## config.mk

```make
export PLATFORM = ihp-sg13g2
export DESIGN_NAME = display_mux
export DESIGN_NICKNAME = d
export VERILOG_FILES = /design/src/rtl/display_mux.sv
export SDC_FILE = /design/constraint.sdc
export NUM_CORES = 1
export LEC_CHECK = 0
export BUFFER_PORTS_ARGS = -buffer_cell sg13g2_buf_2
export CAP_MARGIN = 20
export CORE_MARGIN = 20
export CORE_UTILIZATION = 45
export CTS_CLUSTER_DIAMETER = 200
export CTS_CLUSTER_SIZE = 8
export DETAILED_ROUTE_END_ITERATION = 12
export PLACE_DENSITY_LB_ADDON = 0.2
export SLEW_MARGIN = 0
export SYNTH_ARGS = -nofsm -noshare
export SYNTH_HDL_FRONTEND = slang
export SYNTH_SLANG_ARGS = --single-unit
```

## constraint.sdc

```tcl
create_clock -name CLK -period 1.8 [get_ports CLK]
set_input_delay 0.36 -clock CLK [delete_from_list [all_inputs] [get_ports CLK]]
set_output_delay 0.36 -clock CLK [all_outputs]
set_load 0.005 [all_outputs]
```

## src/rtl/display_mux.sv

```systemverilog
// Multiplexed 7-segment display: per-channel SW/CODE match flags, a button-selected
// single digit or a scanned display. Optional BTN debounce under DISPLAY_MUX_DEBOUNCE_EN.
module display_mux #(
  parameter int N_CH        = 4,
  parameter int SW_W        = 4,
  parameter int REFRESH_DIV = 100000,
  parameter int DEB_CYC     = 10000
) (
  input  logic                    CLK,
  input  logic                    RST_N,
  input  logic [N_CH*SW_W-1:0]    SW,
  input  logic [N_CH*SW_W-1:0]    CODE,
  input  logic [$clog2(N_CH)-1:0] BTN,
  input  logic                    MODE,
  output logic [6:0]              SEG,
  output logic [N_CH-1:0]         AN,
  output logic [$clog2(N_CH)-1:0] LED,
  output logic [N_CH-1:0]         MATCH
);
  localparam int SEL_W = $clog2(N_CH);
  localparam int REF_W = $clog2(REFRESH_DIV);
  localparam logic [REF_W-1:0] REF_LAST = REF_W'(REFRESH_DIV - 1);
  localparam logic [SEL_W-1:0] IDX_LAST = SEL_W'(N_CH - 1);

  if (N_CH < 2 || N_CH > 8 || SW_W < 1 || SW_W > 4 || REFRESH_DIV < 2 || DEB_CYC < 1)
  begin : g_param_check
    $error("display_mux: parameter out of range");
  end

  logic [SEL_W-1:0] btn_s1_q, btn_s2_q;
  logic [SEL_W-1:0] sel_q, sel_d;
  logic [SEL_W-1:0] led_q;
  logic [N_CH-1:0]  match_q, match_d;
  logic [REF_W-1:0] ref_q, ref_d;
  logic [SEL_W-1:0] idx_q, idx_d;
  logic [N_CH-1:0]  an_q, an_d;
  logic [6:0]       seg_q, seg_d;
  logic [SEL_W-1:0] cur;
  logic             accept;

  function automatic logic [6:0] glyph(input logic [3:0] v);
    case (v)
      4'h0: glyph = 7'b0000001;
      4'h1: glyph = 7'b1001111;
      4'h2: glyph = 7'b0010010;
      4'h3: glyph = 7'b0000110;
      4'h4: glyph = 7'b1001100;
      4'h5: glyph = 7'b0100100;
      4'h6: glyph = 7'b0100000;
      4'h7: glyph = 7'b0001111;
      4'h8: glyph = 7'b0000000;
      4'h9: glyph = 7'b0001100;
      4'hA: glyph = 7'b0001000;
      4'hB: glyph = 7'b1100000;
      4'hC: glyph = 7'b0110001;
      4'hD: glyph = 7'b1000010;
      4'hE: glyph = 7'b0110000;
      default: glyph = 7'b0111000;
    endcase
  endfunction

`ifdef DISPLAY_MUX_DEBOUNCE_EN
  // cnt_q counts consecutive sampling edges that saw cand_q; accept fires once on reaching DEB_CYC.
  localparam int CNT_W = $clog2(DEB_CYC + 1);
  localparam logic [CNT_W-1:0] CNT_FULL = CNT_W'(DEB_CYC);
  logic [SEL_W-1:0] cand_q, cand_d;
  logic [CNT_W-1:0] cnt_q, cnt_d;

  always_comb begin
    cand_d = cand_q;
    cnt_d  = cnt_q;
    if (btn_s2_q != cand_q) begin
      cand_d = btn_s2_q;
      cnt_d  = CNT_W'(1);
    end else if (cnt_q != CNT_FULL) begin
      cnt_d  = cnt_q + CNT_W'(1);
    end
    accept = (cnt_d == CNT_FULL) && ((btn_s2_q != cand_q) || (cnt_q != CNT_FULL));
  end

  always_ff @(posedge CLK or negedge RST_N) begin
    if (!RST_N) begin
      cand_q <= '0;
      cnt_q  <= '0;
    end else begin
      cand_q <= cand_d;
      cnt_q  <= cnt_d;
    end
  end
`else
  assign accept = 1'b1;
`endif

  always_comb begin
    sel_d = sel_q;
    if (accept && (int'(btn_s2_q) < N_CH)) sel_d = btn_s2_q;
  end

  always_comb begin
    match_d = '0;
    for (int i = 0; i < N_CH; i++)
      match_d[i] = (SW[i*SW_W +: SW_W] == CODE[i*SW_W +: SW_W]);
  end

  always_comb begin
    ref_d = ref_q + REF_W'(1);
    idx_d = idx_q;
    if (ref_q == REF_LAST) begin
      ref_d = '0;
      idx_d = (idx_q == IDX_LAST) ? '0 : idx_q + SEL_W'(1);
    end
  end

  // Only a matched channel lights, so at most one anode is ever driven low.
  always_comb begin
    cur   = MODE ? idx_q : sel_q;
    an_d  = '1;
    seg_d = 7'b1111111;
    for (int i = 0; i < N_CH; i++) begin
      if (cur == SEL_W'(i) && match_q[i]) begin
        an_d[N_CH-1-i] = 1'b0;
        seg_d          = glyph(4'(SW[i*SW_W +: SW_W]));
      end
    end
  end

  always_ff @(posedge CLK or negedge RST_N) begin
    if (!RST_N) begin
      btn_s1_q <= '0;
      btn_s2_q <= '0;
      sel_q    <= '0;
      led_q    <= '0;
      match_q  <= '0;
      ref_q    <= '0;
      idx_q    <= '0;
      an_q     <= '1;
      seg_q    <= 7'b1111111;
    end else begin
      btn_s1_q <= BTN;
      btn_s2_q <= btn_s1_q;
      sel_q    <= sel_d;
      led_q    <= sel_q;
      match_q  <= match_d;
      ref_q    <= ref_d;
      idx_q    <= idx_d;
      an_q     <= an_d;
      seg_q    <= seg_d;
    end
  end

  assign SEG   = seg_q;
  assign AN    = an_q;
  assign LED   = led_q;
  assign MATCH = match_q;

endmodule

```

==> impl_metrics.prom, run 1 <==
# TYPE chip_impl_metric gauge
chip_impl_metric{name="count_of_maximum_capacitance_violations",unit=""} 0
chip_impl_metric{name="timing.slew.headroom",unit=""} 0.863
chip_impl_info{name="ys.flop_type",value="sg13g2_dfrbpq_1"} 1
chip_impl_metric{name="ys_seq_area_frac",unit=""} 0.434
chip_impl_metric{name="first_pass_grt_wire_length",unit="um"} 14300
chip_impl_metric{name="mappedNetlistNets",unit=""} 355
chip_impl_metric{name="clk_pin_slew_worst_paths",unit="ns"} 0.04
chip_impl_metric{name="postCtsSetupRepairBufs",unit=""} 0
chip_impl_metric{name="cp_num_buf_inv",unit=""} 0
chip_impl_metric{name="clock-sinks",unit=""} 42
chip_impl_metric{name="ir_worst_vdd",unit="uV"} 3770
chip_impl_metric{name="boundaryPins",unit=""} 54
chip_impl_info{name="hp-class",value="reg -> reg"} 1
chip_impl_metric{name="floorplan.initialDensity",unit=""} 0.472
chip_impl_metric{name="power_density",unit="nW/um^2"} 346
chip_impl_metric{name="report.power.total",unit="uW"} 1880
chip_impl_metric{name="remaining_drc_errors",unit=""} 0
chip_impl_metric{name="port_bufs",unit=""} 53
chip_impl_metric{name="fin_skew",unit="ns"} 0.00388
chip_impl_metric{name="maximum_number_of_pins_on_one_net_before_global_route_repair",unit=""} 9
chip_impl_info{name="reg2reg_from",value="ref_q[0]"} 1
chip_impl_info{name="post-synth-top-count-cell",value="sg13g2_dfrbpq_1"} 1
chip_impl_metric{name="max_fanout_on_critical_path",unit=""} 8
chip_impl_metric{name="dr.first_iter.drc_count",unit=""} 148
chip_impl_metric{name="yosys-mux-area-fraction",unit=""} 0.0153
chip_impl_metric{name="fin_tns_setup",unit="ns"} 0
chip_impl_metric{name="placeableCoreArea",unit="sq um"} 10000
chip_impl_metric{name="fp-row-count",unit=""} 26
chip_impl_metric{name="global_route.overflow_total",unit=""} 0
chip_impl_metric{name="total_leakage_power",unit="uW"} 0.311
chip_impl_metric{name="worstSetupPathDepth",unit=""} 5
chip_impl_info{name="timing.critical_path.to",value="idx_q[1]"} 1
chip_impl_metric{name="floorplan.die_area",unit="sq um"} 20400
chip_impl_metric{name="post_route_cells_drive_above_1_share",unit=""} 0.168
chip_impl_metric{name="worst_slew_pin_slew",unit="ns"} 0.344
chip_impl_metric{name="die-height",unit="um"} 143
chip_impl_metric{name="drv_slew",unit=""} 0
chip_impl_metric{name="hold_buffers_post_cts",unit=""} 0
chip_impl_metric{name="antenna_violating_nets_post_route",unit=""} 0
chip_impl_metric{name="die_w",unit="um"} 143
chip_impl_metric{name="area_growth",unit="%"} 14.5
chip_impl_metric{name="last_weighted_congestion_value_of_the_routability_driven_placer",unit=""} 0.521
chip_impl_info{name="status",value="finished clean"} 1
chip_impl_metric{name="final_nets",unit=""} 427
chip_impl_metric{name="synth_top_area_frac",unit=""} 0.434
chip_impl_metric{name="final_setup_violating_endpoints",unit=""} 0
chip_impl_metric{name="layout_min_cycle_time",unit="ns"} 1.32
chip_impl_metric{name="layout.filler_cells",unit=""} 588
chip_impl_info{name="timing.setup.critical_path_class",value="reg -> reg"} 1
chip_impl_info{name="tritoncts",value="built"} 1
chip_impl_metric{name="reg2reg_depth",unit=""} 5
chip_impl_metric{name="max_freq",unit="MHz"} 756
chip_impl_metric{name="gr_layer_usage_metal4",unit=""} 0.000464
chip_impl_metric{name="cp.arrival",unit="ns"} 1.43
chip_impl_metric{name="resized_cells_post_cts",unit=""} 0
chip_impl_info{name="top_usage_layer",value="Metal2"} 1
chip_impl_metric{name="fanout_violations",unit=""} 0
chip_impl_metric{name="ys_ff_latch",unit=""} 42
chip_impl_metric{name="half_perimeter_wire_length_after_placement",unit="um"} 7240
chip_impl_metric{name="drt-wirelength-per-cell",unit="um"} 22.8
chip_impl_info{name="post-synth-top-area-cell",value="sg13g2_dfrbpq_1"} 1
chip_impl_metric{name="via_per_inst",unit=""} 5.93
chip_impl_metric{name="timing.critical_path.slowest_cell_delay",unit="ns"} 0.33
chip_impl_info{name="timing.critical_path.cells",value="nand4_1 > nor2_2 > and4_1 > nand2_2 > xnor2_1"} 1
chip_impl_info{name="synth.top_cells.by_area",value="sg13g2_dfrbpq_1 (43%), sg13g2_xor2_1 (6.4%), sg13g2_o21ai_1 (4.0%)"} 1
chip_impl_metric{name="overall_via_count_from_detail_route",unit=""} 2335
chip_impl_metric{name="first_pass_iters",unit=""} 4
chip_impl_metric{name="post_synth_num_cell_types",unit=""} 29
chip_impl_metric{name="post_synthesis_compound_gate_area_fraction",unit=""} 0.131
chip_impl_metric{name="synth-warning-count",unit=""} 1
chip_impl_info{name="rsz0062_at_grt",value="false"} 1
chip_impl_metric{name="final_min_period_over_clock_period",unit=""} 0.734
chip_impl_info{name="critPathLaunch",value="ref_q[0]"} 1
chip_impl_metric{name="use_metal3",unit=""} 0.0889
chip_impl_metric{name="floorplan.tapcells",unit=""} 0
chip_impl_metric{name="r2r_setup_slack",unit="ns"} 0.48
chip_impl_metric{name="numCtsBuffers",unit=""} 9
chip_impl_metric{name="post_synthesis_cells",unit=""} 318
chip_impl_metric{name="diodes",unit=""} 0
chip_impl_info{name="ys_top_cells_by_count",value="sg13g2_dfrbpq_1 (42), sg13g2_inv_1 (28), sg13g2_nor2_1 (26)"} 1
chip_impl_info{name="synth_comb_area_leader",value="simple AND/OR/NAND/NOR gates"} 1
chip_impl_metric{name="worst_skew_pair.late_latency",unit="ns"} 0.23
chip_impl_info{name="slowest_stage_cell_on_the_critical_path",value="sg13g2_nand4_1"} 1
chip_impl_metric{name="hold_violations",unit=""} 0
chip_impl_metric{name="h-tree-depth",unit=""} 3
chip_impl_info{name="clock_tree.root_cell",value="sg13g2_buf_4"} 1
chip_impl_info{name="worst_path_dominant_cell_family",value="simple AND/OR/NAND/NOR gates"} 1
chip_impl_metric{name="grt_pass1_vias",unit=""} 2360
chip_impl_metric{name="mappedNetlistArea",unit="sq um"} 4740
chip_impl_metric{name="grtUsagemetal2",unit=""} 0.175
chip_impl_metric{name="yosys.area_share.xor_xnor",unit=""} 0.101
chip_impl_metric{name="clock_path_buffers",unit=""} 2
chip_impl_metric{name="synth_area_per_cell",unit="sq um"} 14.9
chip_impl_metric{name="post_synth_and_or_nand_nor_area_fraction",unit=""} 0.259
chip_impl_info{name="setup.worst_path.end_class",value="flop"} 1
chip_impl_info{name="timing.rr.end",value="idx_q[1]"} 1
chip_impl_metric{name="global_route.usage.total",unit=""} 0.0633
chip_impl_metric{name="worstPathRequired",unit="ns"} 1.91
chip_impl_metric{name="antenna_found_initial",unit=""} 0
chip_impl_info{name="crit_path_start_kind",value="flop"} 1
chip_impl_metric{name="finalWirelength",unit="um"} 8990
flip-flops by register name, indices dropped and copies added, names as in the netlist:
name      cells
AN            4
LED           2
MATCH         4
SEG           7
btn_s1_q      2
btn_s2_q      2
idx_q         2
ref_q        17
sel_q         2
cell families (layout without fill, tap and decap cells):
family	count (synthesis)	in the layout
xor+xnor	33	33
flops	42	42
mux	4	4
buf+inv	44	120
compound gates	57	57
simple gates	138	138
layout make-up:
class | count | area, sq um | area share
inverters | 28 | 152 | 0.0281
flip-flops and latches | 42 | 2060 | 0.379
multi-input cells | 232 | 2400 | 0.442
clock inverters | 6 | 32.7 | 0.00601
repair buffers | 77 | 657 | 0.121
clock buffers | 9 | 131 | 0.0241
report_power, final:
| part | internal, uW | total [uW] | switching [uW] |
|---|---|---|---|
| logic | 92.6 | 197 | 105 |
| clock network | 193 | 404 | 210 |
| registers | 1270 | 1280 | 6.05 |
how the worst min path moves through the flow:
| stage | from | slack [ns] | endpoint | cells after the start |
|---|---|---|---|---|
| after global routing | BTN[0] | 0.18 | btn_s1_q[0] | 1 |
| after CTS | BTN[1] | 0.20 | btn_s1_q[1] | 1 |
| after detailed placement | btn_s2_q[0] | 0.19 | sel_q[0] | 0 |
| final | btn_s2_q[0] | 0.20 | sel_q[0] | 0 |
| after global placement | btn_s2_q[0] | 0.18 | sel_q[0] | 0 |
| after floorplan | btn_s1_q[0] | 0.18 | btn_s2_q[0] | 0 |
layer usage:
layer | share of wire | wire length (um)
Metal2 | 0.59 | 5330
Metal3 | 0.38 | 3430
Metal4 | 0.025 | 227
Metal5 | 0 | 0
per-stage QoR:
| step | std cells | hold slack, ns | setup slack (ns) | instance area (sq um) | util |
|---|---|---|---|---|---|
| after floorplan | 318 | 0.184 | 0.605 | 4740 | - |
| after global placement | 379 | 0.184 | 0.424 | 5270 | 0.524 |
| after detailed placement | 379 | 0.186 | 0.446 | 5270 | 0.524 |
| after CTS | 394 | 0.200 | 0.458 | 5430 | 0.540 |
| after global routing | 394 | 0.184 | 0.326 | 5430 | 0.540 |
| final | 394 | 0.201 | 0.478 | 5430 | 0.540 |
worst register-to-register path, delay by kind of cell (launching register included):
| kind | cells | stage delay [ns] |
|---|---|---|
| xor+xnor | 1 | 0.09 |
| flops | 1 | 0.23 |
| simple gates | 4 | 0.89 |
layout by cell type, fill, tap and decap left out, drive strengths merged:
cell and instances:
a21o 7, a21oi 8, a221oi 11, a22oi 10, and2 9, and3 1, and4 1, buf 86
dfrbpq 42, inv 34, mux2 4, nand2 23, nand2b 12, nand3 11, nand3b 5, nand4 5
nor2 27, nor2b 17, nor3 13, nor4 6, o21ai 21, or2 7, or4 1, xnor2 12
xor2 21
Power figures use the tool's default switching activity.
==> run 2, diff against run 1 <==
==> constraint.sdc (replaced) <==
create_clock -name CLK -period 1.2 [get_ports CLK]
set_input_delay 0.24 -clock CLK [delete_from_list [all_inputs] [get_ports CLK]]
set_output_delay 0.24 -clock CLK [all_outputs]
set_load 0.005 [all_outputs]
==> impl_metrics.prom, run 2 (same netlist as run 1, synthesis figures left out) <==
# TYPE chip_impl_metric gauge
chip_impl_info{name="crit_path_start_kind",value="flop"} 1
chip_impl_metric{name="ir_worst_vdd",unit="uV"} 6850
chip_impl_metric{name="floorplan.initialDensity",unit=""} 0.472
chip_impl_metric{name="worst_slew_pin_slew",unit="ns"} 0.277
chip_impl_metric{name="clock_path_buffers",unit=""} 2
chip_impl_metric{name="layout_setup_ws",unit="ns"} 0.0694
chip_impl_metric{name="h-tree-depth",unit=""} 3
chip_impl_metric{name="dr_wl_metal3",unit="um"} 3480
chip_impl_info{name="start_point_of_the_worst_hold_path",value="BTN[0]"} 1
chip_impl_metric{name="placeableCoreArea",unit="sq um"} 10000
chip_impl_info{name="timing.critical_path.cells",value="nand4_1 > nor2_1 > nand2_1 > nor3_1 > xor2_1"} 1
chip_impl_metric{name="numCtsBuffers",unit=""} 9
chip_impl_info{name="layout.cells.most_common_list",value="sg13g2_buf_2 (56), sg13g2_dfrbpq_1 (42), sg13g2_inv_1 (34)"} 1
chip_impl_metric{name="hold_buffers_post_cts",unit=""} 0
chip_impl_metric{name="netSwitchingFraction",unit=""} 0.174
chip_impl_metric{name="power.net_switching",unit="uW"} 494
chip_impl_metric{name="boundaryPins",unit=""} 54
chip_impl_metric{name="antenna_violating_nets_post_route",unit=""} 0
chip_impl_info{name="reg2reg_from",value="ref_q[6]"} 1
chip_impl_metric{name="detailedPlace.worstSlack",unit="ns"} 0.0347
chip_impl_metric{name="via_per_inst",unit=""} 5.85
chip_impl_metric{name="internal-power",unit="uW"} 2340
chip_impl_metric{name="remaining_drc_errors",unit=""} 0
chip_impl_metric{name="reg2reg_depth",unit=""} 5
chip_impl_info{name="clock_tree.root_cell",value="sg13g2_buf_4"} 1
chip_impl_metric{name="clock-sinks",unit=""} 42
chip_impl_metric{name="overall_via_count_from_detail_route",unit=""} 2353
chip_impl_metric{name="post_route_cells_drive_above_1_share",unit=""} 0.177
chip_impl_metric{name="layout_min_cycle_time",unit="ns"} 1.13
chip_impl_metric{name="drv_slew",unit=""} 0
chip_impl_metric{name="die_w",unit="um"} 143
chip_impl_metric{name="total_leakage_power",unit="uW"} 0.306
chip_impl_metric{name="dr.first_iter.drc_count",unit=""} 161
chip_impl_info{name="hold_path_end",value="btn_s1_q[0]"} 1
chip_impl_metric{name="max_freq",unit="MHz"} 884
chip_impl_metric{name="power_density",unit="nW/um^2"} 514
chip_impl_metric{name="numPlacedInstances",unit=""} 387
chip_impl_metric{name="timing.slew.headroom",unit=""} 0.890
chip_impl_metric{name="final_min_period_over_clock_period",unit=""} 0.942
chip_impl_metric{name="routed-wl-metal4",unit="um"} 134
chip_impl_metric{name="timing.critical_path.slowest_cell_delay",unit="ns"} 0.26
chip_impl_metric{name="seq_power_share",unit=""} 0.676
chip_impl_metric{name="final_nets",unit=""} 435
chip_impl_metric{name="finalCoreUtilization",unit=""} 0.549
chip_impl_metric{name="global_route.usage.total",unit=""} 0.0641
chip_impl_metric{name="cp_num_buf_inv",unit=""} 0
chip_impl_info{name="setup.worst_path.end_class",value="flop"} 1
chip_impl_metric{name="floorplan.tapcells",unit=""} 0
chip_impl_metric{name="worst_skew_pair.late_latency",unit="ns"} 0.23
chip_impl_info{name="most_common_cell_after_layout_fill_and_taps_aside",value="sg13g2_buf_2"} 1
chip_impl_metric{name="fanout_violations",unit=""} 0
chip_impl_info{name="tritoncts",value="built"} 1
chip_impl_metric{name="cp.arrival",unit="ns"} 1.23
chip_impl_metric{name="hold_depth",unit=""} 1
chip_impl_metric{name="grt_pass1_vias",unit=""} 2293
chip_impl_metric{name="last_weighted_congestion_value_of_the_routability_driven_placer",unit=""} 0.528
chip_impl_metric{name="fin_worst_hold_slack",unit="ns"} 0.0968
chip_impl_metric{name="fp-row-count",unit=""} 26
chip_impl_metric{name="global_route.overflow_total",unit=""} 0
chip_impl_info{name="worst_path_dominant_cell_family",value="simple AND/OR/NAND/NOR gates"} 1
chip_impl_metric{name="worstPathRequired",unit="ns"} 1.30
chip_impl_metric{name="count_of_maximum_capacitance_violations",unit=""} 0
chip_impl_metric{name="floorplan.die_area",unit="sq um"} 20400
chip_impl_metric{name="fin_skew",unit="ns"} 0.00627
chip_impl_metric{name="layoutNonFillerInstCount",unit=""} 402
chip_impl_metric{name="clk_pin_slew_worst_paths",unit="ns"} 0.05
chip_impl_metric{name="combinational_fraction_of_design_power",unit=""} 0.107
chip_impl_metric{name="first_pass_grt_wire_length",unit="um"} 14400
chip_impl_info{name="timing.setup.critical_path_class",value="reg -> reg"} 1
chip_impl_metric{name="routedLengthmetal2",unit="um"} 5650
chip_impl_metric{name="hold_violations",unit=""} 0
chip_impl_info{name="slowest_stage_cell_on_the_critical_path",value="sg13g2_nand4_1"} 1
chip_impl_metric{name="maximum_number_of_pins_on_one_net_before_global_route_repair",unit=""} 9
chip_impl_metric{name="number_of_flip_flops_under_the_largest_register_name",unit=""} 17
chip_impl_metric{name="finalWirelength",unit="um"} 9270
chip_impl_info{name="hp-class",value="in -> reg"} 1
chip_impl_metric{name="final_setup_violating_endpoints",unit=""} 0
chip_impl_metric{name="first_pass_iters",unit=""} 4
chip_impl_metric{name="area_growth",unit="%"} 16.2
chip_impl_metric{name="drt-wirelength-per-cell",unit="um"} 23.0
chip_impl_metric{name="max_fanout_on_critical_path",unit=""} 4
chip_impl_metric{name="diodes",unit=""} 0
chip_impl_metric{name="port_bufs",unit=""} 53
chip_impl_info{name="timing.rr.end",value="ref_q[14]"} 1
chip_impl_metric{name="r2r_setup_slack",unit="ns"} 0.07
chip_impl_info{name="status",value="finished clean"} 1
chip_impl_metric{name="half_perimeter_wire_length_after_placement",unit="um"} 7510
chip_impl_metric{name="antenna_found_initial",unit=""} 0
chip_impl_metric{name="die-height",unit="um"} 143
chip_impl_metric{name="power_frac_clock",unit=""} 0.217
chip_impl_info{name="largest_register",value="ref_q"} 1
## run 2: worst max-delay path by stage
stage	start	to	slack, ns	cells past startpoint
5_1_grt	ref_q[6]	ref_q[14]	-0.02	5
4_1_cts	ref_q[6]	ref_q[16]	0.10	4
3_3_place_gp	MODE	SEG[1]	0.05	6
6_report	ref_q[6]	ref_q[14]	0.07	5
2_1_floorplan	ref_q[0]	idx_q[1]	0.08	6
3_5_place_dp	MODE	SEG[1]	0.03	6
## run 2: cell type report
type | instances | area [sq um]
fill | 590 | 4540
sequential | 42 | 2060
inverter | 28 | 152
timing repair buffer | 85 | 726
clock buffer | 9 | 131
clock inverter | 6 | 32.7
multi-input combinational | 232 | 2410
## run 2: repair_timing
action / in CTS / in global routing
endpoints found under the setup margin: 0 / 2
setup buffers: 0 / 0
gates resized for setup: 0 / 2
## run 2: per-stage QoR
stage | total power (uW) | TNS [ns] | cell area [sq um]
final | 2830 | 0 | 5510
after global routing | 2930 | -0.0198 | 5510
after CTS | 2850 | 0 | 5500
after detailed placement | 2240 | 0 | 5340
after global placement | 2240 | 0 | 5340
after floorplan | 2110 | 0 | 4740
## run 2: power groups by stage
stage / logic (uW) / clock network [uW] / registers (uW)
3_5_place_dp: 303 / 0 / 1940
6_report: 303 / 613 / 1910
3_3_place_gp: 299 / 0 / 1940
5_1_grt: 335 / 683 / 1910
2_1_floorplan: 175 / 0 / 1940
4_1_cts: 304 / 634 / 1910
## run 2: per-layer routing
metal   GRT usage  up-vias  share of wire
Metal1          -     1275              -
Metal2      0.184     1045           0.61
Metal3     0.0850       33           0.38
Metal4          0        0          0.014
Metal5          0        -              0
## run 2: worst register-to-register path, stage delays in order (launching register included)
cell and delay (ns):
sg13g2_dfrbpq_1 0.23, sg13g2_nand4_1 0.26, sg13g2_nor2_1 0.15, sg13g2_nand2_1 0.10, sg13g2_nor3_1 0.14, sg13g2_xor2_1 0.12
==> run 3, diff against run 2 <==
--- a/config.mk
+++ b/config.mk
@@ -7,8 +7,10 @@
 export LEC_CHECK = 0
 export BUFFER_PORTS_ARGS = -buffer_cell sg13g2_buf_2
 export CAP_MARGIN = 20
+export CELL_PAD_IN_SITES_DETAIL_PLACEMENT = 1
+export CELL_PAD_IN_SITES_GLOBAL_PLACEMENT = 1
 export CORE_MARGIN = 20
-export CORE_UTILIZATION = 45
+export CORE_UTILIZATION = 40
 export CTS_CLUSTER_DIAMETER = 200
 export CTS_CLUSTER_SIZE = 8
 export DETAILED_ROUTE_END_ITERATION = 12
==> impl_metrics.prom, run 3 (same netlist as run 1, synthesis figures left out) <==
# TYPE chip_impl_metric gauge
chip_impl_metric{name="max_fanout_on_critical_path",unit=""} 7
chip_impl_metric{name="hold_violations",unit=""} 0
chip_impl_metric{name="layout.filler_cells",unit=""} 830
chip_impl_metric{name="hold_depth",unit=""} 1
chip_impl_metric{name="final_setup_violating_endpoints",unit=""} 0
chip_impl_metric{name="fin_skew",unit="ns"} 0.00682
chip_impl_metric{name="h-tree-depth",unit=""} 3
chip_impl_metric{name="remaining_drc_errors",unit=""} 0
chip_impl_metric{name="timing.slew.headroom",unit=""} 0.892
chip_impl_metric{name="drt-wirelength-per-cell",unit="um"} 24.7
chip_impl_metric{name="antenna_violating_nets_post_route",unit=""} 0
chip_impl_metric{name="finalWirelength",unit="um"} 10100
chip_impl_info{name="status",value="finished clean"} 1
chip_impl_metric{name="drv_slew",unit=""} 0
chip_impl_metric{name="die_w",unit="um"} 149
chip_impl_metric{name="placement.cell_area",unit="sq um"} 5380
chip_impl_info{name="layout.cells.most_common_list",value="sg13g2_buf_2 (57), sg13g2_dfrbpq_1 (42), sg13g2_buf_1 (36)"} 1
chip_impl_metric{name="hold_buffers_post_cts",unit=""} 0
chip_impl_metric{name="report.power.total",unit="uW"} 2830
chip_impl_metric{name="floorplan.tapcells",unit=""} 0
chip_impl_metric{name="finalCoreUtilization",unit=""} 0.485
chip_impl_info{name="most_common_cell_after_layout_fill_and_taps_aside",value="sg13g2_buf_2"} 1
chip_impl_info{name="tritoncts",value="built"} 1
chip_impl_metric{name="final_min_period_over_clock_period",unit=""} 0.913
chip_impl_metric{name="half_perimeter_wire_length_after_placement",unit="um"} 8220
chip_impl_metric{name="boundaryPins",unit=""} 54
chip_impl_metric{name="first_pass_iters",unit=""} 4
chip_impl_metric{name="count_of_maximum_capacitance_violations",unit=""} 0
chip_impl_metric{name="max_freq",unit="MHz"} 913
chip_impl_metric{name="fanout_violations",unit=""} 0
chip_impl_metric{name="layoutNonFillerInstCount",unit=""} 410
chip_impl_metric{name="area_growth",unit="%"} 17.4
chip_impl_metric{name="floorplan.initialDensity",unit=""} 0.413
chip_impl_metric{name="reg2reg_depth",unit=""} 6
chip_impl_metric{name="numPlacedInstances",unit=""} 394
chip_impl_metric{name="fp-row-count",unit=""} 28
chip_impl_metric{name="fin_area",unit="sq um"} 5570
chip_impl_info{name="setup.worst_path.end_class",value="flop"} 1
chip_impl_metric{name="overall_via_count_from_detail_route",unit=""} 2389
chip_impl_metric{name="total_leakage_power",unit="uW"} 0.353
chip_impl_info{name="crit_path_start_kind",value="flop"} 1
chip_impl_metric{name="clock_path_buffers",unit=""} 2
chip_impl_metric{name="clock-sinks",unit=""} 42
chip_impl_metric{name="global_route.overflow_total",unit=""} 0
chip_impl_info{name="clock_tree.root_cell",value="sg13g2_buf_4"} 1
chip_impl_metric{name="clk_pin_slew_worst_paths",unit="ns"} 0.05
chip_impl_metric{name="maximum_number_of_pins_on_one_net_before_global_route_repair",unit=""} 9
chip_impl_metric{name="die-height",unit="um"} 149
chip_impl_metric{name="worst_skew_pair.late_latency",unit="ns"} 0.23
chip_impl_metric{name="multi_input_comb_area",unit="sq um"} 2420
chip_impl_metric{name="diodes",unit=""} 0
chip_impl_metric{name="antenna_found_initial",unit=""} 0
chip_impl_metric{name="grt_pass1_vias",unit=""} 2535
chip_impl_metric{name="numCtsBuffers",unit=""} 9
chip_impl_info{name="rsz0062_at_grt",value="false"} 1
chip_impl_metric{name="worstPathRequired",unit="ns"} 1.30
chip_impl_metric{name="global_route.usage.total",unit=""} 0.0650
chip_impl_metric{name="placeableCoreArea",unit="sq um"} 11500
chip_impl_metric{name="post_route_cells_drive_above_1_share",unit=""} 0.176
chip_impl_metric{name="number_of_flip_flops_under_the_largest_register_name",unit=""} 17
chip_impl_metric{name="cp.arrival",unit="ns"} 1.19
chip_impl_metric{name="dr.first_iter.drc_count",unit=""} 122
chip_impl_metric{name="fin_tns_setup",unit="ns"} 0
chip_impl_metric{name="first_pass_grt_wire_length",unit="um"} 16100
chip_impl_metric{name="final_nets",unit=""} 443
chip_impl_metric{name="ir_worst_vdd",unit="uV"} 4600
chip_impl_metric{name="worst_slew_pin_slew",unit="ns"} 0.271
chip_impl_metric{name="via_per_inst",unit=""} 5.83
chip_impl_metric{name="power_density",unit="nW/um^2"} 508
chip_impl_metric{name="layout_min_cycle_time",unit="ns"} 1.10
chip_impl_info{name="timing.setup.critical_path_class",value="reg -> reg"} 1
chip_impl_info{name="hp-class",value="in -> reg"} 1
chip_impl_metric{name="port_bufs",unit=""} 53
chip_impl_metric{name="last_weighted_congestion_value_of_the_routability_driven_placer",unit=""} 0.510
chip_impl_info{name="largest_register",value="ref_q"} 1
chip_impl_metric{name="floorplan.die_area",unit="sq um"} 22200
chip_impl_metric{name="area.sequential",unit="sq um"} 2060
[run 3: changes by cell type in the layout (fill, tap and decap cells not counted), sizes merged]
cell and change:
buf +8
[run 3: metal layers]
layer | wire length [um] | up-vias | track usage
Metal1 | - | 1291 | -
Metal5 | 0 | - | 0
Metal2 | 6170 | 1071 | 0.184
Metal4 | 151 | 0 | 0
Metal3 | 3810 | 27 | 0.0886
[run 3: final timing paths]
path	startpoint	slack (ns)	to
max	idx_q[0]	0.10	SEG[4]
min	BTN[1]	0.1	btn_s1_q[1]
max reg2reg	idx_q[0]	0.10	SEG[4]
min reg2reg	btn_s1_q[0]	0.20	btn_s2_q[0]
max in group asynchronous	RST_N	0.61	AN[3]
min in group asynchronous	RST_N	0.23	MATCH[2]
[run 3: timing repair]
| action | CTS | global route |
|---|---|---|
| hold endpoints to repair | 0 | 0 |
| setup endpoints to repair | 0 | 6 |
| resized for setup | 0 | 4 |
| setup buffers | 0 | 1 |
[run 3: worst max-delay path: stages (launching register included)]
cell,delay [ns]
sg13g2_dfrbpq_1,0.23
sg13g2_nor2b_1,0.12
sg13g2_nand3_1,0.13
sg13g2_and2_1,0.13
sg13g2_inv_1,0.15
sg13g2_a22oi_1,0.12
sg13g2_a22oi_1,0.09
[run 3: area by class of cell]
| type | instances | share of cell area |
|---|---|---|
| Clock buffer | 9 | 0.0235 |
| Clock inverter | 6 | 0.00587 |
| Inverter | 28 | 0.0274 |
| Multi-Input combinational cell | 232 | 0.434 |
| Sequential cell | 42 | 0.370 |
| Timing Repair Buffer | 93 | 0.140 |
[run 3: stage by stage]
stage / setup slack, ns / hold slack, ns
after CTS: 0.0705 / 0.0876
after global placement: 0.0412 / 0.185
after floorplan: 0.0819 / 0.184
after global routing: 0.00242 / 0.0727
final: 0.105 / 0.0995
after detailed placement: -0.00595 / 0.185
[run 3: power breakdown]
group | total (uW) | switching [uW] | internal (uW)
registers | 1920 | 10.8 | 1910
logic | 311 | 166 | 144
clock network | 600 | 310 | 290
